### config.mk
export PLATFORM = asap7
export DESIGN_NAME = lsu_mem_ctrl
export DESIGN_NICKNAME = d
export VERILOG_FILES = /design/src/rtl/mem_ctrl_pkg.sv /design/src/rtl/mem_lane_map.sv /design/src/rtl/lsu_mem_ctrl.sv
export SDC_FILE = /design/constraint.sdc
export NUM_CORES = 1
export LEC_CHECK = 0
export ABC_AREA = 1
export BUFFER_PORTS_ARGS = -buffer_cell BUFx2_ASAP7_75t_R
export CAP_MARGIN = 20
export CORE_ASPECT_RATIO = 1.75
export CORE_MARGIN = 1.5
export CORE_UTILIZATION = 46
export CORNER = TC
export DETAILED_ROUTE_END_ITERATION = 12
export PLACE_DENSITY = 0.94
export SLEW_MARGIN = 20
export SYNTH_ARGS = -nofsm -noshare
export SYNTH_HDL_FRONTEND = slang
export SYNTH_SLANG_ARGS = --single-unit
### constraint.sdc
# times in ps, capacitances in fF
create_clock -name i_clk -period 700 [get_ports i_clk]
set_input_delay 70 -clock i_clk [delete_from_list [all_inputs] [get_ports i_clk]]
set_output_delay 70 -clock i_clk [all_outputs]
set_load 5 [all_outputs]
### src/rtl/mem_ctrl_pkg.sv
// rtl/mem_ctrl_pkg.sv - shared types, size codes and load formatting for lsu_mem_ctrl
package mem_ctrl_pkg;

    localparam int ROW_W       = 15;
    localparam int BYTE_ADDR_W = 16;

    localparam logic [2:0] SZ_B  = 3'b000;
    localparam logic [2:0] SZ_H  = 3'b001;
    localparam logic [2:0] SZ_W  = 3'b010;
    localparam logic [2:0] SZ_BU = 3'b100;
    localparam logic [2:0] SZ_HU = 3'b101;

    typedef enum logic {
        REQ_IF  = 1'b0,
        REQ_LSU = 1'b1
    } req_id_e;

    // state carried from the accept edge into the response cycle
    typedef struct packed {
        logic       valid;
        req_id_e    req;
        logic [2:0] funct3;
        logic       ba0;
        logic       err;
    } rsp_meta_t;

    // size and sign handling of a lane-ordered read word
    function automatic logic [31:0] fmt_load(input logic [2:0] f3, input logic [31:0] w);
        logic [31:0] r;
        case (f3)
            SZ_B:    r = {{24{w[7]}}, w[7:0]};
            SZ_BU:   r = {24'h0, w[7:0]};
            SZ_H:    r = {{16{w[15]}}, w[15:0]};
            SZ_HU:   r = {16'h0, w[15:0]};
            default: r = w;
        endcase
        return r;
    endfunction

endpackage

### src/rtl/mem_lane_map.sv
// rtl/mem_lane_map.sv - byte address to even/odd RAM lane rows, write bytes and enables
module mem_lane_map
    import mem_ctrl_pkg::*;
(
    input  logic                   i_en,
    input  logic [BYTE_ADDR_W-1:0] i_ba,
    input  logic                   i_we,
    input  logic [1:0]             i_size,
    input  logic [31:0]            i_wdata,
    output logic [ROW_W-1:0]       o_addr_even_1,
    output logic [ROW_W-1:0]       o_addr_even_2,
    output logic [ROW_W-1:0]       o_addr_odd_1,
    output logic [ROW_W-1:0]       o_addr_odd_2,
    output logic [7:0]             o_data_even_1,
    output logic [7:0]             o_data_even_2,
    output logic [7:0]             o_data_odd_1,
    output logic [7:0]             o_data_odd_2,
    output logic                   o_we_even_1,
    output logic                   o_we_even_2,
    output logic                   o_we_odd_1,
    output logic                   o_we_odd_2
);

    logic [ROW_W-1:0] w_row;
    logic [ROW_W-1:0] w_row_p1;
    logic [ROW_W-1:0] w_row_p2;
    logic [3:0]       w_lane_we;

    // lane b0..b3 enables by store size; row arithmetic wraps at the top of memory
    always_comb begin
        w_row    = i_ba[BYTE_ADDR_W-1:1];
        w_row_p1 = w_row + ROW_W'(1);
        w_row_p2 = w_row + ROW_W'(2);
        case (i_size)
            2'b00:   w_lane_we = 4'b0001;
            2'b01:   w_lane_we = 4'b0011;
            2'b10:   w_lane_we = 4'b1111;
            default: w_lane_we = 4'b0000;
        endcase
        if (!(i_en && i_we)) begin
            w_lane_we = 4'b0000;
        end
    end

    // an odd start byte begins in the odd bank, so the lane order swaps banks
    always_comb begin
        o_addr_even_1 = '0;
        o_addr_even_2 = '0;
        o_addr_odd_1  = '0;
        o_addr_odd_2  = '0;
        o_data_even_1 = '0;
        o_data_even_2 = '0;
        o_data_odd_1  = '0;
        o_data_odd_2  = '0;
        o_we_even_1   = 1'b0;
        o_we_even_2   = 1'b0;
        o_we_odd_1    = 1'b0;
        o_we_odd_2    = 1'b0;
        if (i_en) begin
            if (!i_ba[0]) begin
                o_addr_even_1 = w_row;
                o_addr_odd_1  = w_row;
                o_addr_even_2 = w_row_p1;
                o_addr_odd_2  = w_row_p1;
                o_data_even_1 = i_wdata[7:0];
                o_data_odd_1  = i_wdata[15:8];
                o_data_even_2 = i_wdata[23:16];
                o_data_odd_2  = i_wdata[31:24];
                o_we_even_1   = w_lane_we[0];
                o_we_odd_1    = w_lane_we[1];
                o_we_even_2   = w_lane_we[2];
                o_we_odd_2    = w_lane_we[3];
            end else begin
                o_addr_odd_1  = w_row;
                o_addr_even_1 = w_row_p1;
                o_addr_odd_2  = w_row_p1;
                o_addr_even_2 = w_row_p2;
                o_data_odd_1  = i_wdata[7:0];
                o_data_even_1 = i_wdata[15:8];
                o_data_odd_2  = i_wdata[23:16];
                o_data_even_2 = i_wdata[31:24];
                o_we_odd_1    = w_lane_we[0];
                o_we_even_1   = w_lane_we[1];
                o_we_odd_2    = w_lane_we[2];
                o_we_even_2   = w_lane_we[3];
            end
        end
    end

endmodule

### src/rtl/lsu_mem_ctrl.sv
// rtl/lsu_mem_ctrl.sv - fetch/LSU arbiter and sequencer for byte-banked memory (option MEM_CTRL_BOUNDS_EN)
module lsu_mem_ctrl
    import mem_ctrl_pkg::*;
#(
    parameter int STARVE_MAX = 4
) (
    input  logic             i_clk,
    input  logic             i_rst_n,
    input  logic             i_if_valid,
    output logic             o_if_ready,
    input  logic [31:0]      i_if_addr,
    output logic             o_if_rsp_valid,
    output logic [31:0]      o_if_rdata,
    output logic             o_if_err,
    input  logic             i_lsu_valid,
    output logic             o_lsu_ready,
    input  logic             i_lsu_we,
    input  logic [2:0]       i_lsu_funct3,
    input  logic [31:0]      i_lsu_addr,
    input  logic [31:0]      i_lsu_wdata,
    output logic             o_lsu_rsp_valid,
    output logic [31:0]      o_lsu_rdata,
    output logic             o_lsu_err,
    output logic [ROW_W-1:0] o_mem_addr_even_1,
    output logic [ROW_W-1:0] o_mem_addr_even_2,
    output logic [ROW_W-1:0] o_mem_addr_odd_1,
    output logic [ROW_W-1:0] o_mem_addr_odd_2,
    output logic [7:0]       o_mem_data_even_1,
    output logic [7:0]       o_mem_data_even_2,
    output logic [7:0]       o_mem_data_odd_1,
    output logic [7:0]       o_mem_data_odd_2,
    output logic             o_mem_we_even_1,
    output logic             o_mem_we_even_2,
    output logic             o_mem_we_odd_1,
    output logic             o_mem_we_odd_2,
    output logic             o_mem_lsu_addr,
    input  logic [31:0]      i_mem_rdata
);

    logic [3:0]  r_starve_cnt;
    rsp_meta_t   r_meta;
    logic        w_grant_if;
    logic        w_grant_lsu;
    logic        w_any;
    logic        w_we;
    logic        w_oob;
    logic [2:0]  w_funct3;
    logic [31:0] w_addr;
    logic [31:0] w_wdata;
    logic [31:0] w_rdata_fmt;

    // LSU has priority unless fetch has lost STARVE_MAX times in a row; nothing granted in reset
    always_comb begin
        w_grant_if  = i_rst_n && i_if_valid &&
                      (!i_lsu_valid || (r_starve_cnt == 4'(STARVE_MAX)));
        w_grant_lsu = i_rst_n && i_lsu_valid && !w_grant_if;
        w_any       = w_grant_if || w_grant_lsu;
        o_if_ready  = w_grant_if;
        o_lsu_ready = w_grant_lsu;
    end

    // select the granted request; a fetch is always a word load
    always_comb begin
        w_addr   = '0;
        w_wdata  = '0;
        w_we     = 1'b0;
        w_funct3 = SZ_W;
        if (w_grant_lsu) begin
            w_addr   = i_lsu_addr;
            w_wdata  = i_lsu_wdata;
            w_we     = i_lsu_we;
            w_funct3 = i_lsu_funct3;
        end else if (w_grant_if) begin
            w_addr   = i_if_addr;
        end
    end

`ifdef MEM_CTRL_BOUNDS_EN
    assign w_oob = |w_addr[31:16];
`else
    logic w_unused_hi;
    assign w_oob       = 1'b0;
    assign w_unused_hi = ^w_addr[31:16];
`endif

    mem_lane_map u_lane_map (
        .i_en          (w_any),
        .i_ba          (w_addr[BYTE_ADDR_W-1:0]),
        .i_we          (w_we && !w_oob),
        .i_size        (w_funct3[1:0]),
        .i_wdata       (w_wdata),
        .o_addr_even_1 (o_mem_addr_even_1),
        .o_addr_even_2 (o_mem_addr_even_2),
        .o_addr_odd_1  (o_mem_addr_odd_1),
        .o_addr_odd_2  (o_mem_addr_odd_2),
        .o_data_even_1 (o_mem_data_even_1),
        .o_data_even_2 (o_mem_data_even_2),
        .o_data_odd_1  (o_mem_data_odd_1),
        .o_data_odd_2  (o_mem_data_odd_2),
        .o_we_even_1   (o_mem_we_even_1),
        .o_we_even_2   (o_mem_we_even_2),
        .o_we_odd_1    (o_mem_we_odd_1),
        .o_we_odd_2    (o_mem_we_odd_2)
    );

    // count consecutive cycles in which a valid fetch was passed over
    always_ff @(posedge i_clk or negedge i_rst_n) begin
        if (!i_rst_n) begin
            r_starve_cnt <= '0;
        end else if (i_if_valid && !w_grant_if) begin
            r_starve_cnt <= r_starve_cnt + 4'd1;
        end else begin
            r_starve_cnt <= '0;
        end
    end

    // response metadata; lane order only follows issued reads
    always_ff @(posedge i_clk or negedge i_rst_n) begin
        if (!i_rst_n) begin
            r_meta <= '{valid: 1'b0, req: REQ_IF, funct3: SZ_W, ba0: 1'b0, err: 1'b0};
        end else begin
            r_meta.valid  <= w_any && !w_we;
            r_meta.req    <= w_grant_lsu ? REQ_LSU : REQ_IF;
            r_meta.funct3 <= w_funct3;
            r_meta.err    <= w_any && w_oob;
            if (w_any && !w_we) begin
                r_meta.ba0 <= w_addr[0];
            end
        end
    end

    // format the returned word and steer it to the requester; idle data reads 0
    always_comb begin
        w_rdata_fmt     = r_meta.err ? 32'h0 : fmt_load(r_meta.funct3, i_mem_rdata);
        o_if_rsp_valid  = r_meta.valid && (r_meta.req == REQ_IF);
        o_lsu_rsp_valid = r_meta.valid && (r_meta.req == REQ_LSU);
        o_if_rdata      = o_if_rsp_valid ? w_rdata_fmt : 32'h0;
        o_lsu_rdata     = o_lsu_rsp_valid ? w_rdata_fmt : 32'h0;
        o_mem_lsu_addr  = r_meta.ba0;
`ifdef MEM_CTRL_BOUNDS_EN
        o_if_err        = r_meta.err && (r_meta.req == REQ_IF);
        o_lsu_err       = r_meta.err && (r_meta.req == REQ_LSU);
`else
        o_if_err        = 1'b0;
        o_lsu_err       = 1'b0;
`endif
    end

endmodule

Word level (Yosys, flattened, before mapping). Index checks and enable logic that the tools add are counted.

Bits in registers: 10. Bits of input ports: 136. Output and inout port bits: 167. Logic and storage cells: 65.

Add/subtract/negate cells: 3. Equal/unequal tests: 6. Multiplexer cells: 34. Bitwise logic cells: 1. Reductions and logical operators: 16.

Operators with widths (count): $pmux 32 s4 (1); $mux 32 (3); $mux 15 (6); $mux 8 (8); $mux 16 (2); $add 15x1->15 const B (1); $add 15x2->15 const B (1); $pmux 4 s3 (1); $mux 1 (10); $logic_and 1x1->1 (9); $mux 4 (2); $eq 3x3->1 const B (2); $add 4x1->4 const B (1); $eq 4x3->1 const B (1); $eq 3x1->1 const B (1); $logic_not 1->1 (3); $logic_not 3->1 (1); $mux 3 (1); $eq 2x1->1 const B (1); $eq 2x2->1 const B (1); $logic_not 2->1 (1); $logic_or 1x1->1 (2); $not 1->1 (1).

Depth between registers and ports, before layout. Gate-level depths: netlist (run 1).

Word-level depth: 11. Depth in mapped cells: 12. Mapped depth without buffers: 12.

Modules after synthesis. Synthesis (run 1) repeated with hierarchy kept, for this count alone.

Cells, all modules: 510. Area, all modules: 51.686 µm².

Modules (own cells, without submodules): mem_lane_map (instances 1, cells an instance 299, area each 28.548 µm², sequential area each 0.000 µm²); lsu_mem_ctrl (instances 1, cells an instance 211, area each 23.138 µm², sequential area each 3.791 µm²).

Worst setup path before layout (run 1). OpenSTA, ideal clock, no wires.

Kind: in2out. Start point: input port i_if_valid. End point: output port o_mem_addr_even_1[6]. Arrival time: 378.9 ps. Data required time: 630.0 ps. Setup slack: 251.1 ps. Cell stages on the path: 9. Buffers on the path: 1. Cell sequence: AND2x6 -> INVx4 -> OAI21x1 -> BUFx6f -> OAI21x1 -> NAND2x2 -> NOR3x1 -> XOR2x2 -> AO21x1.

Word-level cells in the longest chain between the ends: 8. Elaborated cells between the ends (all ways): 10. Classes of those cells: 1 x add/sub; 4 x mux; 5 x reduce/logical.

RTL lines: start, declared (RTL line lsu_mem_ctrl.sv:9) `input logic i_if_valid,`; $logic_and 1x1->1 * (2 in series) (RTL line lsu_mem_ctrl.sv:54) `w_grant_if = i_rst_n && i_if_valid &&`; $logic_not 1->1 (RTL line lsu_mem_ctrl.sv:56) `w_grant_lsu = i_rst_n && i_lsu_valid && !w_grant_if;`; $logic_and 1x1->1 (RTL line lsu_mem_ctrl.sv:56); $mux 16 (RTL line lsu_mem_ctrl.sv:68) `if (w_grant_lsu) begin`; $add 15x1->15 (RTL line mem_lane_map.sv:32) `w_row_p1 = w_row + ROW_W'(1);`; $mux 15 (RTL line mem_lane_map.sv:60) `if (!i_ba[0]) begin`; $mux 15 * (RTL line mem_lane_map.sv:59) `if (i_en) begin`; end, declared (RTL line lsu_mem_ctrl.sv:24) `output logic [ROW_W-1:0] o_mem_addr_even_1,`.

Every way passes the cells marked *; elsewhere a longest branch is shown, timed or not.

Final worst setup path (run 1).
Start point: register r_starve_cnt[0]. End point: output port o_mem_addr_even_1[8].

Word-level cells in the longest chain between the ends: 9. Elaborated cells between the ends (all ways): 11. Classes of those cells: 1 x add/sub; 1 x eq/ne; 4 x mux; 5 x reduce/logical.

RTL lines: start, declared (RTL line lsu_mem_ctrl.sv:40) `logic [3:0] r_starve_cnt;`; start signal, assigned (RTL line lsu_mem_ctrl.sv:111) `r_starve_cnt <= r_starve_cnt + 4'd1;`; $eq 4x3->1 * (RTL line lsu_mem_ctrl.sv:55) `(!i_lsu_valid || (r_starve_cnt == 4'(STARVE_MAX)));`; $logic_or 1x1->1 * (RTL line lsu_mem_ctrl.sv:55); $logic_and 1x1->1 * (RTL line lsu_mem_ctrl.sv:54); $logic_not 1->1 (RTL line lsu_mem_ctrl.sv:56); $logic_and 1x1->1 (RTL line lsu_mem_ctrl.sv:56); $mux 16 (RTL line lsu_mem_ctrl.sv:68); $add 15x1->15 (RTL line mem_lane_map.sv:32); $mux 15 (RTL line mem_lane_map.sv:60); $mux 15 * (RTL line mem_lane_map.sv:59).

Marked as above.

==> summary by stage, run 1 <==
STA
For this run, the top clock speed supported by timing is 1650 MHz. For the pin with the worst max-slew slack, the measured transition is a little over 200 ps. Once routing completed, OpenROAD measured the worst setup slack at roughly 94 ps. Setup violations remaining at the end of the flow were counted as 0. Setup repair after global routing left no endpoint under its margin. Dividing the final minimum period by the clock period gives 0.865. The setup total negative slack is 0 ps. The final-report hold violation count is 0. Between clock sinks in the finished design, the worst skew comes to approximately 2.0 ps. The relative slew slack is 0.355.

The total count of max-transition violations in the final report is 0. The worst path in the final design needs a cycle of ~610 ps, including I/O delays and setup.

Global route
The maximum number of pins on one net before global-route repair is 60. The number of global-route vias before repair is 5084. The wire length of the first global-routing pass is 2.64 mm. The overall track demand over capacity in global routing is 0.114. The global-route congestion overflow total is 0.

Cells and area
The share of final-layout standard cells stronger than drive strength 1 is 0.575. For this run, the post-layout net count is roughly 860. Compared with the post-synthesis result, the final layout area differs by 42.6%. The count of inserted antenna diode cells is 0.

Setup path
The number of cells on the worst reg-to-reg path is 10. The critical path runs through a total of 11 cells. By startpoint and endpoint, the worst setup path is classified as register to output pin. The category of the worst setup path launch point is a register. Traced cell by cell, the critical path runs through NAND2x1 > OAI21x1 > NAND3x1 > OAI21x1 > NAND2x1 > NOR2x2 > NAND2x2 > NOR2x1 > XOR2x2 > AOI21x1 > BUFx2. In this run the register-to-register setup slack is 330 ps. The peak per-stage delay on the critical path is 74 ps. The most critical setup path has its startpoint at r_starve_cnt[0]. The critical path data required time is 630 ps. The data arrival time of the worst path is 536 ps.

The startpoint identified for the worst register-to-register timing path is r_starve_cnt[0]. The kind of cell adding the most delay to the critical path is simple AND/OR/NAND/NOR gates. The number of buffers and inverters on the critical path is 1. STA classifies the critical path endpoint as an output pin. The largest individual stage delay along the critical path comes from the cell DFFASRHQNx1_ASAP7_75t_R. The highest net fanout along the worst path is 14.

Yosys
The number of synthesized register bits is 10. The share of Yosys cell area claimed by the top area cell type is 0.152. A synthesized cell averages 0.103 µm². The sequential fraction of the synthesis area is 0.0783.

The synthesized netlist contains 35 unique library cells. Synthesis handed over a netlist of 472 instances. Among all flip-flop cells after synthesis, the most frequent one is DFFASRHQNx1_ASAP7_75t_R. By area the synthesized netlist is led by AND2x2_ASAP7_75t_R 15%, AO21x1_ASAP7_75t_R 12%, AND3x1_ASAP7_75t_R 8.3%, DFFASRHQNx1_ASAP7_75t_R 7.8%, XOR2x2_ASAP7_75t_R 7.0%.

Yosys instantiated no cell more often than AND2x2_ASAP7_75t_R. For this run, the number of Yosys warnings is 1. The commonest cells after synthesis are 84 x AND2x2_ASAP7_75t_R, 68 x AO21x1_ASAP7_75t_R, 46 x AND3x1_ASAP7_75t_R. AND2x2_ASAP7_75t_R takes more of the synthesized area than any other cell. The netlist area before placement is 48.4 µm². The share of async-settable or async-resettable flops after synthesis is 1.00.

Pwr
Of the total power, the share spent switching nets is 0.531. In this run the power spent charging and discharging nets is 76.3 µW. Across the VDD grid, the largest voltage drop is 0.821 mV. The part of the total power dissipated in sequential elements is 0.096. Of the total power, combinational logic draws 0.776.

The power share of the clock group is 0.128. Summed over all cells, the static leakage comes to 0.0655 µW. Dividing total power by cell area gives a power density of around 2100 nW/µm². The internal portion of the total power is roughly 67 µW.

Detailed routing
The M2 wire length is between 400 and 500 µm. Detailed routing placed a total of between 200 and 300 µm of wire on M4. The first TritonRoute pass finished after 4 iterations. After detailed routing, the total wire length is 1.74 mm. Dividing the detail-routed wire length by the instance count gives 2.12 µm. After detailed routing, the number of vias per cell comes to about 6.3.

The remaining routing DRC violations is 0. For this block, the via count after detailed routing is 5150. Detailed routing placed a total of 885 µm of wire on M3. The first routing iteration left 126 violations. The remaining antenna violation count is 0.

Die
The die boundary width is approximately 11 µm. The starting density of the core is 0.474. The floorplan die height is 16.6 µm. The core region is 102 µm².

The die covers approximately 180 µm². The number of top-level design ports is between 300 and 400. The initialized floorplan defines 49 standard-cell rows.

CTS
The clock buffer count from CTS is 3. The clock root buffer is BUFx4_ASAP7_75t_R. After clock tree synthesis, the clock-pin slew on the worst setup and hold paths is between 15 and 20 ps.

The clock latency reported for the late side of the worst-skew pair is 48 ps. The number of buffers on the longest clock path is 2. The hold-fix buffer count after cts is 0. Buffers added to address setup during post-CTS repair amount to 0.

CTS saw 10 sinks. The maximum level of the CTS H-tree is 1. In this run, post-CTS repair resized a total of 0 instances. The CTS tree is built.

Flow run
The number of maximum-capacitance constraint violations is 0.

Placed design
After legalization and detailed placement, the total HPWL measured 1.56 mm. The minimum setup slack after placement is 125 ps. The weighted congestion reported at the end of routability-driven placement is approximately 0.6. The number of port buffers is 268.

Run status
The run finished with clean final reports.

Min path
The type of the worst min-delay path is input pin to asynchronous set/reset pin.
metal layers:
layer,vias up,GRT usage,part of all wire
M6,0,0,0
M7,-,0,0
M1,2005,-,-
M3,428,0.256,0.51
M2,2585,0.183,0.26
M4,132,0.0649,0.16
M5,0,0.0449,0.071
sequential cells by signal (all words and copies together), names as in the netlist:
name / count
r_meta: 5
r_starve_cnt: 4
o_mem_lsu_addr: 1
per-stage QoR:
| stage | hold slack (ps) | power (µW) | instances | cell area [µm²] | utilization |
|---|---|---|---|---|---|
| 2_1_floorplan | 43.3 | 93.7 | 482 | 48.9 | - |
| 3_3_place_gp | 73.9 | 124 | 819 | 68.6 | 0.671 |
| 3_5_place_dp | 74.2 | 126 | 819 | 68.6 | 0.671 |
| 4_1_cts | 22.2 | 144 | 823 | 69.1 | 0.676 |
| 5_1_grt | 21.9 | 148 | 823 | 69.1 | 0.676 |
| 6_report | 21.1 | 144 | 823 | 69.1 | 0.676 |
power by group through the flow:
stage,sequential [µW],clock (µW),combinational (µW)
2_1_floorplan,13.7,0,80.0
3_3_place_gp,14.0,0,110
3_5_place_dp,14.0,0,112
4_1_cts,13.7,18.3,112
5_1_grt,13.8,19.1,115
6_report,13.7,18.5,112
final cells by class:
type	instances	area (µm²)
repair buffers	271	19.9
fillers	524	33.1
inverters	52	2.43
tie cells	12	0.525
multi-input cells	376	39.1
flip-flops and latches	10	3.79
clock buffers	4	0.481
well taps	98	2.86
worst reg2reg max path, delay by kind of cell (launching register included):
family | cells | stage delay (ps)
compound gates | 3 | 57
buf+inv | 3 | 113
flops | 1 | 74
simple gates | 4 | 109
path summary, 6_finish.rpt:
check	endpoint
hold / removal	r_starve_cnt[1]
max in group asynchronous	r_meta[3]
setup reg to reg	o_mem_lsu_addr
setup / recovery	o_mem_addr_even_1[8]
min in group i_clk	r_meta[4]
hold reg to reg	o_mem_lsu_addr
cell usage in the layout, fill, tap and decap left out, drive strengths merged:
| cell | count |
|---|---|
| AND2 | 87 |
| AND3 | 46 |
| AO21 | 69 |
| AOI21 | 15 |
| AOI22 | 1 |
| BUF | 275 |
| DFFASRHQN | 10 |
| INV | 52 |
| NAND2 | 37 |
| NAND3 | 18 |
| NOR2 | 44 |
| NOR3 | 8 |
| OA21 | 1 |
| OAI21 | 24 |
| OR2 | 3 |
| OR3 | 1 |
| TIEHI | 10 |
| TIELO | 2 |
| XNOR2 | 1 |
| XOR2 | 21 |
logic make-up (layout without fill, tap and decap cells):
group                     after synthesis  in the layout  share of synthesized area
AOI/OAI and AO/OA                     110            110                      0.224
xor gates and xnor gates               22             22                     0.0729
buffers and inverters                  84            327                      0.112
DFF                                    10             10                     0.0783
other                                   2             12                    0.00181
and+or+nand+nor                       244            244                      0.511
No activity file was read; power rests on OpenSTA's default activity.
==> run 2: changes to the inputs <==
--- a/config.mk
+++ b/config.mk
@@ -9,11 +9,10 @@
 export BUFFER_PORTS_ARGS = -buffer_cell BUFx2_ASAP7_75t_R
 export CAP_MARGIN = 20
 export CORE_ASPECT_RATIO = 1.75
-export CORE_MARGIN = 1.5
-export CORE_UTILIZATION = 46
+export CORE_UTILIZATION = 43
 export CORNER = TC
 export DETAILED_ROUTE_END_ITERATION = 12
-export PLACE_DENSITY = 0.94
+export PLACE_DENSITY = 0.89
 export SLEW_MARGIN = 20
 export SYNTH_ARGS = -nofsm -noshare
 export SYNTH_HDL_FRONTEND = slang
==> constraint.sdc (replaced) <==
# times in ps, capacitances in fF
create_clock -name i_clk -period 580 [get_ports i_clk]
set_input_delay 58 -clock i_clk [delete_from_list [all_inputs] [get_ports i_clk]]
set_output_delay 58 -clock i_clk [all_outputs]
set_load 5 [all_outputs]
==> run 2 against run 1 <==
Effect of this change: global-route usage about the same; final area increased by 0.42%; clock-buffer cell count unchanged; critical endpoint is now o_mem_addr_even_2[8]; largest power group unchanged.
==> summary by stage, run 2 (same netlist as run 1, synthesis figures left out) <==
CTS
The number of clock sinks is 10 (unchanged). The number of buffers on the longest clock path is 2 (unchanged). The root buffer cell chosen for the clock tree is BUFx4_ASAP7_75t_R. The CTS tree is built. The clock latency reported for the late side of the worst-skew pair was 47 ps (about the same). The CTS clock-pin slew for the worst setup and hold paths came to 15 ps (about the same). The clock buffer count from CTS is 3 (unchanged).

The post-cts sizing count is 0 (unchanged). The maximum level of the CTS H-tree is 1 (unchanged).

Detailed routing
The via density per instance is 6.08 (-2.8%). The violation count after the first detailed-route iteration came to 133 (+5.6%). The remaining antenna violation count is 0 (unchanged). The M2 wire length is 418 µm (-7.1%). The amount of wire on M3 after detailed routing is 813 µm (-8.1%). The length of routed M4 wiring is 239 µm (-16%).

The average routed wire per standard cell came to 1.90 µm (-10%). The remaining routing DRC violations came to 0 (unchanged). The total number of vias is 5041 (-2.1%).

The total wire length after detailed routing was 1.58 mm (-9.5%). The number of detailed-route iterations in the first pass was 4 (unchanged).

Setup path
The element type at the critical path end is an output pin. The data arrival time of the worst path came to 477 ps (-59 ps). The highest net fanout along the worst path is 12 (-2). The critical path data required time is 522 ps (-108 ps). The register-to-register setup slack came to 239 ps (-91 ps). The worst setup path is of the register to output pin kind. The category of the worst setup path launch point is a register.

Placed design
The weighted congestion reported at the end of routability-driven placement is 0.574 (-2.7%). The minimum setup slack after placement is 45.7 ps (-79.1 ps). The number of port buffers is 268 (unchanged). The cell area after placement is 68.7 µm² (+0.17%).

The half-perimeter wire length after placement came to 1.38 mm (-12%).

Min path
The path class of the tightest hold or removal check is input pin to asynchronous set/reset pin.

STA
The final-report hold violation count was 0 (unchanged). The setup total negative slack is 0 ps (unchanged). The post-route clock skew was 1.57 ps (-0.429 ps). The post-route minimum period is 535 ps. The slew at the pin closest to its max-slew limit was 193 ps (-12.8 ps). Setup repair after global routing left no endpoint under its margin. The total count of max-transition violations in the final report is 0 (unchanged). The final-layout worst hold slack is 10.9 ps (-10.2 ps). The relative slew slack came to 0.395 (+0.0399). For this run, the top clock speed supported by timing is 1870 MHz. The final critical-path setup slack is 45.0 ps (-49.4 ps).

Dividing the final minimum period by the clock period gives 0.922. The total of endpoints with negative setup slack in the final report was 0 (unchanged).

Cells and area
The count of nets after finishing is 864 (+0.23%). Leaving out fill and tap cells, the most frequent cell in the layout is BUFx2_ASAP7_75t_R. The final design instance area without fill was 69.3 µm² (+0.42%). The share of final-layout standard cells stronger than drive strength 1 is 0.576 (+0.00117). The number of flip-flops under the largest register name is 5 (unchanged).

The top register by number of flip-flops is r_meta. The top cell types in the final layout, fill and taps aside, are 268 x BUFx2_ASAP7_75t_R, 84 x AND2x2_ASAP7_75t_R, 68 x AO21x1_ASAP7_75t_R. The area growth from synthesis to layout is 43.2%. The count of inserted antenna diode cells is 0 (unchanged).

Die
The floorplan die height is 16.0 µm (-3.2%). The starting density of the core came to 0.440 (-0.0340). The core outline area is 110 µm² (+7.7%). The die area is 161 µm² (-9.8%).

The row count is 51 (+4.1%). The die boundary width was 10.0 µm (-6.8%). The number of top-level design ports came to 303 (unchanged).

Run status
The run finished with clean final reports.

Global route
The maximum number of pins on one net before global-route repair is 61 (+1.7%). The global-route congestion overflow total is 0 (unchanged). The number of global-route vias before repair is 5046 (-0.75%). The wire length of the first global-routing pass was 2.42 mm (-8.6%). The overall track demand over capacity in global routing is 0.114 (-0.000369).

Flow run
The number of maximum-capacitance constraint violations is 0 (unchanged).

Pwr
The ratio of total power to cell area is 2500 nW/µm² (+20%). The worst vdd rail ir drop is 0.763 mV (-7.0%). The leakage power figure is 0.0657 µW (+0.31%). The total power consumption of the routed design came to 173 µW (+20%).
-- run 2: cell count changes in the layout (fill, tap and decap cells not counted), sizes merged --
| cell | delta |
|---|---|
| BUF | +2 |
-- run 2: final cells by class --
class	count	area [µm²]
flip-flops and latches	10	3.79
clock buffers	4	0.481
repair buffers	273	20.0
inverters	52	2.43
fillers	601	40.7
tie cells	12	0.525
multi-input cells	376	39.1
well taps	102	2.97
-- run 2: stage by stage --
| stage | util | instances |
|---|---|---|
| finish | 0.630 | 829 |
| floorplan | - | 482 |
| CTS | 0.630 | 829 |
| global placement | 0.624 | 823 |
| global route | 0.630 | 829 |
| detailed placement | 0.624 | 823 |
-- run 2: worst paths after layout --
path                                  from                    to  cells past startpoint
hold / removal                     i_rst_n       r_starve_cnt[0]                      1
setup reg to reg           r_starve_cnt[3]        o_mem_lsu_addr                     10
hold reg to reg             o_mem_lsu_addr        o_mem_lsu_addr                      2
max in group asynchronous          i_rst_n             r_meta[3]                      1
setup / recovery           r_starve_cnt[3]  o_mem_addr_even_2[8]                     12
min in group i_clk         i_lsu_funct3[2]             r_meta[4]                      2
-- run 2: routing by layer --
metal	part of all wire	vias to the layer above	global-route usage
M5	0.067	0	0.0414
M6	0	0	0
M3	0.52	418	0.262
M2	0.27	2502	0.185
M4	0.15	112	0.0569
M1	-	2009	-
M7	0	-	0
-- run 2: repair_timing --
item                                    4_1_cts  5_1_grt
hold buffers                                  0        0
setup buffers                                 2        0
endpoints found under the setup margin        4        0
endpoints found under the hold margin         0        0
-- run 2: power breakdown --
group,switching (µW),leakage [µW],internal [µW]
combinational,82.8,0.0635,51.4
clock,7.13,0.000597,15.0
sequential,1.35,0.00159,15.3
total,91.3,0.0657,81.7
-- run 2: worst max-delay path, cell delays in order, from the launching register on --
cell                     delay, ps
DFFASRHQNx1_ASAP7_75t_R         70
INVx2_ASAP7_75t_R               17
NOR2x1_ASAP7_75t_R              13
AOI21x1_ASAP7_75t_R             24
OAI21x1_ASAP7_75t_R             31
BUFx3_ASAP7_75t_R               43
OAI21x1_ASAP7_75t_R             48
NAND2x2_ASAP7_75t_R             32
NOR2x2_ASAP7_75t_R              30
NAND2x2_ASAP7_75t_R             19
OR3x1_ASAP7_75t_R               34
XOR2x2_ASAP7_75t_R              34
BUFx2_ASAP7_75t_R               27
